**src/rtl/irq_pending_ctrl_pkg.sv**
```systemverilog
// irq_pending_ctrl shared definitions.
// Widths, FSM encodings and helpers.
package irq_pending_ctrl_pkg;

    localparam int NUM_IRQ = 8;
    localparam int ID_W    = 3;

    localparam logic [0:0] ST_IDLE    = 1'b0;
    localparam logic [0:0] ST_PRESENT = 1'b1;

    typedef logic [NUM_IRQ-1:0] irq_vec_t;
    typedef logic [ID_W-1:0]    irq_id_t;

    function automatic irq_vec_t id_onehot(input irq_id_t id);
        irq_vec_t v;
        v = '0;
        v[id] = 1'b1;
        return v;
    endfunction

endpackage

```
**src/rtl/irq_pending_ctrl_if.sv**
```systemverilog
// Presentation handshake between the
// pending controller and its consumer.
interface irq_pending_ctrl_if;
    import irq_pending_ctrl_pkg::*;

    logic    irq_valid;
    irq_id_t irq_id;
    logic    ack;

    modport master (
        output irq_valid,
        output irq_id,
        input  ack
    );

    modport slave (
        input  irq_valid,
        input  irq_id,
        output ack
    );

endinterface

```
**src/rtl/irq_prio_enc8.sv**
```systemverilog
// Combinational 8-to-3 highest-bit
// encoder; bit 7 has top priority.
module irq_prio_enc8
    import irq_pending_ctrl_pkg::*;
(
    input  irq_vec_t req,
    output irq_id_t  id,
    output logic     found
);

    // Ascending scan so the highest set bit is written last
    always_comb begin
        id    = '0;
        found = 1'b0;
        for (int i = 0; i < NUM_IRQ; i++) begin
            if (req[i]) begin
                id    = ID_W'(i);
                found = 1'b1;
            end
        end
    end

endmodule

```
**src/rtl/irq_pending_ctrl.sv**
```systemverilog
// Interrupt pending/mask front end with
// a valid/ack presentation handshake.
module irq_pending_ctrl
    import irq_pending_ctrl_pkg::*;
#(
    parameter bit SYNC_EN = 1'b1
) (
    input  logic                      clk,
    input  logic                      rst_n,
    input  irq_vec_t                  irq,
    input  irq_vec_t                  mask,
    input  logic                      clr_all,
    output irq_vec_t                  pending,
    output irq_vec_t                  lost,
    irq_pending_ctrl_if.master        bus
);

    irq_vec_t   irq_s;
    irq_vec_t   irq_d;
    irq_vec_t   irq_edge;
    irq_vec_t   ack_clr;
    irq_vec_t   cand;
    irq_vec_t   pend_q;
    irq_vec_t   lost_q;
    logic [0:0] state;
    irq_id_t    id_q;
    irq_id_t    win_id;
    logic       win_found;
    logic       ack_hit;

    generate
        if (SYNC_EN) begin : g_sync
            irq_vec_t s1;
            irq_vec_t s2;
            // Two-flop synchronizer per request line
            always_ff @(posedge clk or negedge rst_n) begin
                if (!rst_n) begin
                    s1 <= '0;
                    s2 <= '0;
                end else begin
                    s1 <= irq;
                    s2 <= s1;
                end
            end
            assign irq_s = s2;
        end else begin : g_nosync
            assign irq_s = irq;
        end
    endgenerate

    // Delayed copy for rising-edge detection
    always_ff @(posedge clk or negedge rst_n) begin
        if (!rst_n) begin
            irq_d <= '0;
        end else begin
            irq_d <= irq_s;
        end
    end

    assign irq_edge = irq_s & ~irq_d;
    assign ack_hit  = (state == ST_PRESENT) && bus.ack;
    assign ack_clr  = ack_hit ? id_onehot(id_q) : '0;
    assign cand     = pend_q & mask;

    irq_prio_enc8 u_enc (
        .req   (cand),
        .id    (win_id),
        .found (win_found)
    );

    // Sticky pending/lost; new edge beats ack clear
    always_ff @(posedge clk or negedge rst_n) begin
        if (!rst_n) begin
            pend_q <= '0;
            lost_q <= '0;
        end else if (clr_all) begin
            pend_q <= '0;
            lost_q <= '0;
        end else begin
            pend_q <= (pend_q & ~ack_clr) | irq_edge;
            lost_q <= lost_q
                    | (irq_edge & pend_q & ~ack_clr);
        end
    end

    // Present/ack FSM; id frozen while presenting
    always_ff @(posedge clk or negedge rst_n) begin
        if (!rst_n) begin
            state <= ST_IDLE;
            id_q  <= '0;
        end else if (clr_all) begin
            state <= ST_IDLE;
        end else begin
            unique case (state)
                ST_IDLE: begin
                    if (win_found) begin
                        id_q  <= win_id;
                        state <= ST_PRESENT;
                    end
                end
                ST_PRESENT: begin
                    if (bus.ack) begin
                        state <= ST_IDLE;
                    end
                end
                default: state <= ST_IDLE;
            endcase
        end
    end

    assign bus.irq_valid = (state == ST_PRESENT);
    assign bus.irq_id    = id_q;
    assign pending       = pend_q;
    assign lost          = lost_q;

endmodule
```
**src/flat_wrapper.sv**
```systemverilog
// flat-port wrapper written by rule: the top's interface ports become plain ports
module irq_pending_ctrl_flat import irq_pending_ctrl_pkg::*;
#(
    parameter bit SYNC_EN = 1'b1
)
  (clk, rst_n, irq, mask, clr_all, pending, lost, bus_irq_valid, bus_irq_id, bus_ack);
  irq_pending_ctrl_if bus_i ();
  input  logic clk;
  input  logic rst_n;
  input  irq_vec_t irq;
  input  irq_vec_t mask;
  input  logic clr_all;
  output irq_vec_t pending;
  output irq_vec_t lost;
  output wire logic [$bits(bus_i.irq_valid)-1:0] bus_irq_valid;
  output wire logic [$bits(bus_i.irq_id)-1:0] bus_irq_id;
  input wire logic [$bits(bus_i.ack)-1:0] bus_ack;
  assign bus_irq_valid = bus_i.irq_valid;
  assign bus_irq_id = bus_i.irq_id;
  assign bus_i.ack = bus_ack;
  irq_pending_ctrl #(.SYNC_EN(SYNC_EN)) u_core (.clk(clk), .rst_n(rst_n), .irq(irq), .mask(mask), .clr_all(clr_all), .pending(pending), .lost(lost), .bus(bus_i));
endmodule
```
**config.mk**
```make
export PLATFORM = ihp-sg13g2
export DESIGN_NAME = irq_pending_ctrl_flat
export DESIGN_NICKNAME = d
export VERILOG_FILES = /design/src/rtl/irq_pending_ctrl_pkg.sv /design/src/rtl/irq_pending_ctrl_if.sv /design/src/rtl/irq_prio_enc8.sv /design/src/rtl/irq_pending_ctrl.sv /design/src/flat_wrapper.sv
export SDC_FILE = /design/constraint.sdc
export NUM_CORES = 1
export LEC_CHECK = 0
export BUFFER_PORTS_ARGS = -buffer_cell sg13g2_buf_4
export CAP_MARGIN = 20
export CORE_MARGIN = 18
export CORE_UTILIZATION = 40
export CTS_CLUSTER_DIAMETER = 200
export DETAILED_ROUTE_END_ITERATION = 7
export SETUP_SLACK_MARGIN = 0.5
export SYNTH_ARGS = -nofsm -noshare
export SYNTH_HDL_FRONTEND = slang
export SYNTH_SLANG_ARGS = --single-unit
```
**constraint.sdc**
```tcl
create_clock -name clk -period 1.95 [get_ports clk]
set_input_delay 0 -clock clk [delete_from_list [all_inputs] [get_ports clk]]
set_output_delay 0 -clock clk [all_outputs]
set_load 0.05 [all_outputs]
```
==> impl_metrics.csv, run 1 <==
group,metric,value,unit
worst_setup_path,reg2reg_from,"u_core.pending[6]",
cts,cts_tree,"built",
finish,design_area,0.00381,sq mm
floorplanning,nWellTaps,0,
cts,clock_latency,0.22,ns
global_routing,grt_pass1_vias,1201,
finish,num_antenna_cells,0,
placement,hpwl,3.98,mm
yosys,yosysSeqAreaShare,75.0,%
timing,tightest_slew,0.271,ns
timing,setup_viol,0,
yosys,synth_compound_area_share,11.2,%
timing,drv_fanout,0,
global_routing,grt_pass1_wl,8.04,mm
worst_setup_path,r2r_end,"u_core.bus.irq_id[0]",
timing,finalSetupTns,0,ns
cts,post-cts-setup-buffers,0,
timing,hold_viol_final,0,
yosys,syn_inst,124,
power,ir_drop,0.00496,V
worst_hold_path,hold_class,"input pin to flop",
route,drt_wl_total,5.15,mm
yosys,avgSynthCellArea,23.2,sq um
timing,slew_violations,0,
placement,dpl_cell_area,0.00349,sq mm
outcome,status,"finished clean",
power,power,1.95,mW
cts,clockBufferDepth,2,
cts,ctsResizeCount,0,
timing,rsz0062_at_grt,"no",
yosys,synth_comb_area_leader,"compound AO/OA/AOI/OAI gates",
yosys,synth_area,0.00288,sq mm
worst_setup_path,cp.required,2.06,ns
finish,area_growth,32.4,%
yosys,synth_cell_types,15,
yosys,syn_nets,144,
cts,clockRootBuffer,"buf_4",
yosys,yosys_warnings,1,
finish,fill_cells,379,
placement,dp.cells,170,
global_routing,grt_overflow,0,
worst_setup_path,critPathLaunchType,"flop",
timing,fmax,0.972,GHz
finish,nNetsFinal,211,
worst_setup_path,critPathLaunch,"u_core.pending[6]",
finish,instances_no_fill,193,
floorplanning,die_height,121,um
floorplanning,die_w,121,um
yosys,ys_ff_latch,44,
global_routing,antenna_found_initial,0,
floorplanning,dieArea,0.0146,sq mm
floorplanning,ios,40,
placement,io_buffers,39,
route,first_iter_violations,59,
cts,clock_sinks,44,
cts,cts_made_buffers,9,
worst_setup_path,crit_path_end,"u_core.bus.irq_id[0]",
yosys,synthXorXnorAreaFrac,0,%
cts,clk_pin_slew,0.04,ns
floorplanning,start_util,40.9,%
route,post_drt_wl_per_cell,26.7,um
run,maxCapViolations,0,
floorplanning,num_rows,22,
cts,h-tree-depth,3,
route,drc,0,
yosys,synthMuxAreaShare,1.89,%
route,vias,1124,
global_routing,grt.total_usage,5.24,%
worst_setup_path,worstSetupPathType,"flop to flop",
route,ant_nets,0,
worst_setup_path,crit_path_max_fanout,5,
power,leakage,228,nW
finish,mostFrequentLayoutCells,"48 x buf_4, 44 x dfrbpq_1, 19 x o21ai_1",
finish,layout_commonest_cell,"buf_4",
timing,whs,0.113,ns
timing,period_minus_slack,1.03,ns
floorplanning,core_area,0.00703,sq mm
power,powerDensity,511,mW/mm^2
yosys,synth_simple_gate_area_share,9.84,%
placement,gp_congestion,0.470,
worst_setup_path,critical_path_arrival,1.13,ns
route,drt_pass1_iterations,4,
worst_setup_path,r2r_setup_slack,0.92,ns
worst_setup_path,worstRegToRegCells,4,
worst_setup_path,cp-end-kind,"flop",
global_routing,grt_max_degree,9,
finish,layout-drive-gt1-share,25.4,%
route,vias_per_cell,5.82,
timing,fin_skew,0.00390,ns
finish,fin_util,54.2,%
placement,pre_cts_slack,0.946,ns
timing,final.setup.worst_slack,0.922,ns
timing,slew_headroom,89.2,%
timing,post-route-period-util,52.7,%
-- synthesized netlist by cell type (all sizes together) --
library cell	number	area (sq um)
a21oi	8	72.6
a22oi	7	75.9
and2	10	90.7
buf	1	7.26
dfrbpq	44	2160
inv	10	54.4
mux2	3	54.4
nand2	7	54.4
nand2b	11	99.8
nand3	1	9.07
nand3b	1	12.7
nor2	1	7.26
o21ai	19	172
or2	1	9.07
-- critical path, cell delays in order, from the launching register on --
cell and delay (ns):
dfrbpq_1 0.22, a22oi_1 0.14, nand2_2 0.09, o21ai_1 0.25, mux2_1 0.22
-- state kept, by name, summed over array words and instances (netlist names) --
signal                cells
u_core.bus.irq_valid      1
u_core.irq_d              8
u_core.lost               8
u_core.bus.irq_id         3
u_core.g_sync.s1          8
u_core.g_sync.s2          8
u_core.pending            8
-- metal layers --
layer / vias to the layer above / global-route usage (%) / routed length (um)
Metal1: 596 / - / -
Metal2: 516 / 12.4 / 2660
Metal3: 12 / 8.89 / 2450
Metal4: 0 / 0 / 31
Metal5: - / 0 / 0
-- worst min path at each step --
stage	from	end	slack, ns	depth (start not counted)
after floorplan	irq[0]	u_core.g_sync.s1[0]	0.03	0
after CTS	mask[7]	u_core.bus.irq_id[0]	0.09	4
final	mask[7]	u_core.bus.irq_id[0]	0.11	4
after global placement	irq[4]	u_core.g_sync.s1[4]	0.09	1
after global routing	mask[5]	u_core.bus.irq_id[2]	0.11	4
after detailed placement	irq[2]	u_core.g_sync.s1[2]	0.09	1
-- power breakdown --
part           internal (mW)  total [mW]  switching [mW]
Combinational          0.114       0.258           0.144
Clock                  0.176       0.366           0.190
Sequential              1.28        1.32          0.0398
-- logic make-up after synthesis --
family                 Yosys count
AOI/OAI and AO/OA               34
buffers and inverters           11
DFF                             44
muxes                            3
and+or+nand+nor                 32
-- final cells by class --
| cell class | count | area [sq um] | area share [%] |
|---|---|---|---|
| inverters | 10 | 54.4 | 1.43 |
| clock inverters | 4 | 21.8 | 0.572 |
| flip-flops and latches | 44 | 2160 | 56.6 |
| clock buffers | 9 | 131 | 3.43 |
| multi-input cells | 69 | 659 | 17.3 |
| repair buffers | 57 | 787 | 20.7 |
-- timing repair --
| action | in CTS | in global routing |
|---|---|---|
| hold endpoints to repair | 10 | 0 |
| setup endpoints to repair | 0 | 0 |
| hold buffers | 10 | 0 |
No activity file was read; power rests on OpenSTA's default activity.
==> run 2: changes to the inputs <==
PLACE_DENSITY = 0.67   (was unset)
clock period = 0.85 ns   (was 1.95 ns; I/O delays follow)
==> impl_metrics.csv, run 2 (same netlist as run 1, synthesis figures left out) <==
group,metric,value,unit
floorplanning,die_height,121,um
placement,dp.cells,186,
cts,clock_sinks,44,
finish,design_area,0.00466,sq mm
finish,layout_commonest_cell,"buf_4",
worst_setup_path,cp.required,0.95,ns
timing,rsz0062_at_grt,"yes",
route,drc,0,
finish,nNetsFinal,245,
placement,io_buffers,39,
floorplanning,nWellTaps,0,
timing,whs,-0.0750,ns
global_routing,grt_max_degree,9,
worst_setup_path,critical_path_arrival,1.06,ns
route,wl_metal3,2.51,mm
timing,fin_skew,0.00577,ns
finish,fill_cells,317,
floorplanning,start_util,40.9,%
route,first_iter_violations,80,
timing,post-route-period-util,113,%
route,vias_per_cell,5.56,
route,drt_pass1_iterations,4,
placement,hpwl,4.11,mm
cts,cts_made_buffers,9,
cts,clock_latency,0.23,ns
power,power,4.96,mW
cts,cts_tree,"built",
route,wl_metal2,3.32,mm
timing,tightest_slew,0.221,ns
cts,h-tree-depth,3,
run,maxCapViolations,0,
global_routing,grt.total_usage,5.98,%
finish,mostFrequentLayoutCells,"30 x buf_4, 26 x buf_1, 24 x dfrbpq_1",
worst_setup_path,cp-end-kind,"flop",
route,drt_wl_total,6.06,mm
cts,hold_buffers,8,
cts,clk_pin_slew,0.05,ns
global_routing,antenna_found_initial,0,
timing,slew_violations,0,
timing,setup_viol,4,
outcome,violations,"hold timing, setup timing",
outcome,status,"finished, violations left",
power,leakage,201,nW
global_routing,grt_pass1_vias,1278,
floorplanning,ios,40,
finish,layout-drive-gt1-share,40.0,%
floorplanning,core_area,0.00703,sq mm
power,powerDensity,1060,mW/mm^2
floorplanning,num_rows,22,
timing,drv_fanout,0,
floorplanning,die_w,121,um
cts,clockBufferDepth,2,
floorplanning,dieArea,0.0146,sq mm
finish,num_antenna_cells,0,
cts,clockRootBuffer,"buf_4",
worst_setup_path,crit_path_max_fanout,2,
finish,instances_no_fill,230,
timing,fmax,1.04,GHz
route,ant_nets,0,
power,ir_drop,0.00566,V
route,post_drt_wl_per_cell,26.3,um
worst_setup_path,worstSetupPathType,"flop to flop",
route,vias,1279,
placement,dpl_cell_area,0.00365,sq mm
global_routing,grt_overflow,0,
worst_hold_path,hold_class,"input pin to flop",
global_routing,grt_pass1_wl,9.05,mm
timing,slew_headroom,91.2,%
timing,hold_viol_final,6,
timing,period_minus_slack,0.958,ns
finish,area_growth,62.1,%
worst_setup_path,critPathLaunchType,"flop",
timing,final.setup.worst_slack,-0.108,ns
placement,gp_congestion,0.473,
route,route.metal4.wl,229,um
-- run 2: cell types whose count changed in the layout (fill, tap and decap cells not counted) --
cell,delta
buf_4,-18
dlygate4sd3_1,-2
buf_2,+10
buf_16,+9
dfrbpq_1,-20
buf_8,+20
buf_1,+18
dfrbpq_2,+20
a21oi_1,-2
a21oi_2,+2
-- run 2: path summary, 6_finish.rpt --
check | startpoint | end | slack (ns) | depth (start not counted)
worst max-delay path | u_core.pending[6] | u_core.bus.irq_id[1] | -0.11 | 7
worst max register to register | u_core.pending[6] | u_core.bus.irq_id[1] | -0.11 | 7
min in group asynchronous | rst_n | u_core.g_sync.s2[2] | -0.03 | 1
worst min register to register | u_core.g_sync.s1[1] | u_core.g_sync.s2[1] | 0.19 | 0
worst min-delay path | clr_all | u_core.pending[0] | -0.07 | 2
max in group asynchronous | rst_n | u_core.bus.irq_id[0] | 0.56 | 3
-- run 2: worst max-delay path, stage by stage, from the launching register on --
cell and delay [ns]:
dfrbpq_2 0.19, a22oi_1 0.13, buf_1 0.11, buf_1 0.08, buf_1 0.07, buf_1 0.06, nand2_1 0.04, mux2_1 0.14
-- run 2: area by class of cell --
| cell class | instances | area [sq um] | share of cell area [%] |
|---|---|---|---|
| clock buffer | 12 | 152 | 3.27 |
| inverter | 10 | 54.4 | 1.17 |
| timing repair buffer | 91 | 1570 | 33.7 |
| clock inverter | 4 | 21.8 | 0.467 |
| multi-input combinational | 69 | 670 | 14.4 |
| sequential | 44 | 2190 | 47.0 |
-- run 2: per-layer routing --
layer / vias to the layer above / GRT usage, % / part of all wire [%]
Metal2: 581 / 16.0 / 55
Metal4: 0 / 0 / 3.8
Metal1: 663 / - / -
Metal3: 35 / 8.77 / 41
Metal5: - / 0 / 0
-- run 2: stage by stage --
step	setup TNS, ns	setup slack (ns)	utilization, %
6_report	-0.319	-0.108	66.4
5_1_grt	-0.844	-0.157	66.4
4_1_cts	-0.0486	-0.0245	64.1
3_5_place_dp	-0.218	-0.0769	51.9
3_3_place_gp	-0.0946	-0.0316	51.9
2_1_floorplan	-0.327	-0.109	-
-- run 2: what timing repair did --
item | 4_1_cts | 5_1_grt
endpoints found under the setup margin | 40 | 40
pin swaps | 6 | 13
setup buffers | 12 | 8
gates resized for setup | 53 | 11
hold endpoints to repair | 14 | 6
-- run 2: power breakdown --
group	internal (mW)	total, mW	switching, mW
sequential	2.97	3.06	0.0969
combinational	0.565	0.995	0.430
clock	0.443	0.908	0.465
==> run 3: changes to the inputs <==
SKIP_CTS_REPAIR_TIMING = 1   (was unset)
==> impl_metrics.csv, run 3 (same netlist as run 1, synthesis figures left out) <==
group,metric,value,unit
timing,drv_fanout,0,
global_routing,grt_max_degree,9,
cts,cts_made_buffers,9,
worst_hold_path,min_path_cells,2,
placement,gp_congestion,0.473,
timing,tightest_slew,0.220,ns
finish,layout-drive-gt1-share,38.7,%
timing,setup_viol,4,
timing,rsz0062_at_grt,"yes",
cts,clockBufferDepth,2,
route,first_iter_violations,74,
route,vias,1210,
global_routing,grt_pass1_wl,8.08,mm
floorplanning,core_area,0.00703,sq mm
cts,clock_sinks,44,
worst_setup_path,cp.required,0.96,ns
placement,dp.cells,186,
power,powerDensity,1090,mW/mm^2
floorplanning,start_util,40.9,%
floorplanning,nWellTaps,0,
power,ir_drop,0.00604,V
worst_setup_path,worstSetupPathType,"flop to flop",
power,leakage,212,nW
floorplanning,die_w,121,um
timing,final.setup.worst_slack,-0.107,ns
route,wl_metal3,2.36,mm
floorplanning,die_height,121,um
route,route.metal4.wl,132,um
timing,hold_viol_final,6,
finish,layout_commonest_cell,"buf_4",
floorplanning,dieArea,0.0146,sq mm
cts,cts_tree,"built",
outcome,status,"finished, violations left",
route,drt_wl_total,5.56,mm
timing,fin_skew,0.00531,ns
global_routing,antenna_found_initial,0,
worst_setup_path,worstRegToRegCells,5,
timing,finalSetupTns,-0.334,ns
timing,slew_violations,0,
worst_hold_path,hold_class,"input pin to flop",
run,maxCapViolations,0,
finish,nNetsFinal,232,
finish,instances_no_fill,217,
cts,clockRootBuffer,"buf_4",
timing,whs,-0.0804,ns
cts,h-tree-depth,3,
route,post_drt_wl_per_cell,25.6,um
outcome,violations,"hold timing, setup timing",
route,drc,0,
worst_setup_path,reg2reg_from,"u_core.pending[6]",
worst_setup_path,critical_path_arrival,1.07,ns
global_routing,grt_pass1_vias,1184,
finish,num_antenna_cells,0,
route,drt_pass1_iterations,4,
worst_setup_path,critPathLaunch,"u_core.pending[6]",
cts,clk_pin_slew,0.05,ns
placement,io_buffers,39,
route,ant_nets,0,
timing,period_minus_slack,0.957,ns
finish,design_area,0.00439,sq mm
worst_setup_path,critPathLaunchType,"flop",
route,wl_metal2,3.07,mm
floorplanning,num_rows,22,
timing,slew_headroom,91.2,%
global_routing,grt_overflow,0,
worst_setup_path,cp-end-kind,"flop",
timing,post-route-period-util,113,%
timing,fmax,1.04,GHz
route,vias_per_cell,5.58,
finish,area_growth,52.7,%
placement,dpl_cell_area,0.00365,sq mm
global_routing,grt.total_usage,5.32,%
worst_setup_path,crit_path_max_fanout,4,
placement,hpwl,4.11,mm
floorplanning,ios,40,
finish,mostFrequentLayoutCells,"31 x buf_4, 25 x dfrbpq_1, 21 x buf_8",
worst_hold_path,hold_start,"clr_all",
cts,clock_latency,0.23,ns
-- run 3: changes by cell type in the layout (fill, tap and decap cells not counted) --
cell / previous run / this run
buf_1: 26 / 20
buf_16: 9 / 4
buf_2: 10 / 6
buf_4: 30 / 31
buf_8: 20 / 21
dfrbpq_1: 24 / 25
dfrbpq_2: 20 / 19
-- run 3: area by class of cell --
type                    instances  area, sq um
multi-input cells              69          670
inverters                      10         54.4
fillers                       330         2630
flip-flops and latches         44         2190
clock inverters                 4         21.8
repair buffers                 78         1300
clock buffers                  12          152
-- run 3: final timing paths --
path / to / slack, ns
setup / recovery: u_core.bus.irq_id[1] / -0.11
hold / removal: u_core.pending[0] / -0.08
max in group asynchronous: u_core.bus.irq_id[0] / 0.57
min in group asynchronous: u_core.g_sync.s2[2] / -0.03
hold reg to reg: u_core.g_sync.s2[1] / 0.19
setup reg to reg: u_core.bus.irq_id[1] / -0.11
-- run 3: routing by layer --
| metal | global-route usage, % | up-vias | share of wire [%] |
|---|---|---|---|
| Metal1 | - | 640 | - |
| Metal2 | 13.5 | 543 | 55 |
| Metal4 | 0 | 0 | 2.4 |
| Metal5 | 0 | - | 0 |
| Metal3 | 8.37 | 27 | 42 |
-- run 3: metrics by stage --
step           total power, mW  worst slack [ns]  hold WS [ns]  util, %
2_1_floorplan             3.38            -0.109        0.0322        -
3_3_place_gp              3.67           -0.0316        0.0917     51.9
3_5_place_dp              3.70           -0.0769        0.0922     51.9
4_1_cts                   4.60           -0.0910        -0.151     54.4
5_1_grt                   4.96            -0.125       -0.0900     62.5
6_report                  4.79            -0.107       -0.0804     62.5
-- run 3: where the power goes --
group	switching, mW	internal [mW]
combinational	0.386	0.446
sequential	0.0895	2.96
clock	0.464	0.442
total	0.940	3.85
-- run 3: worst max-delay path, cell delays in order, from the launching register on --
cell and delay [ns]:
dfrbpq_2 0.20, a22oi_1 0.13, nand2_2 0.09, o21ai_1 0.12
buf_2 0.13, mux2_1 0.17
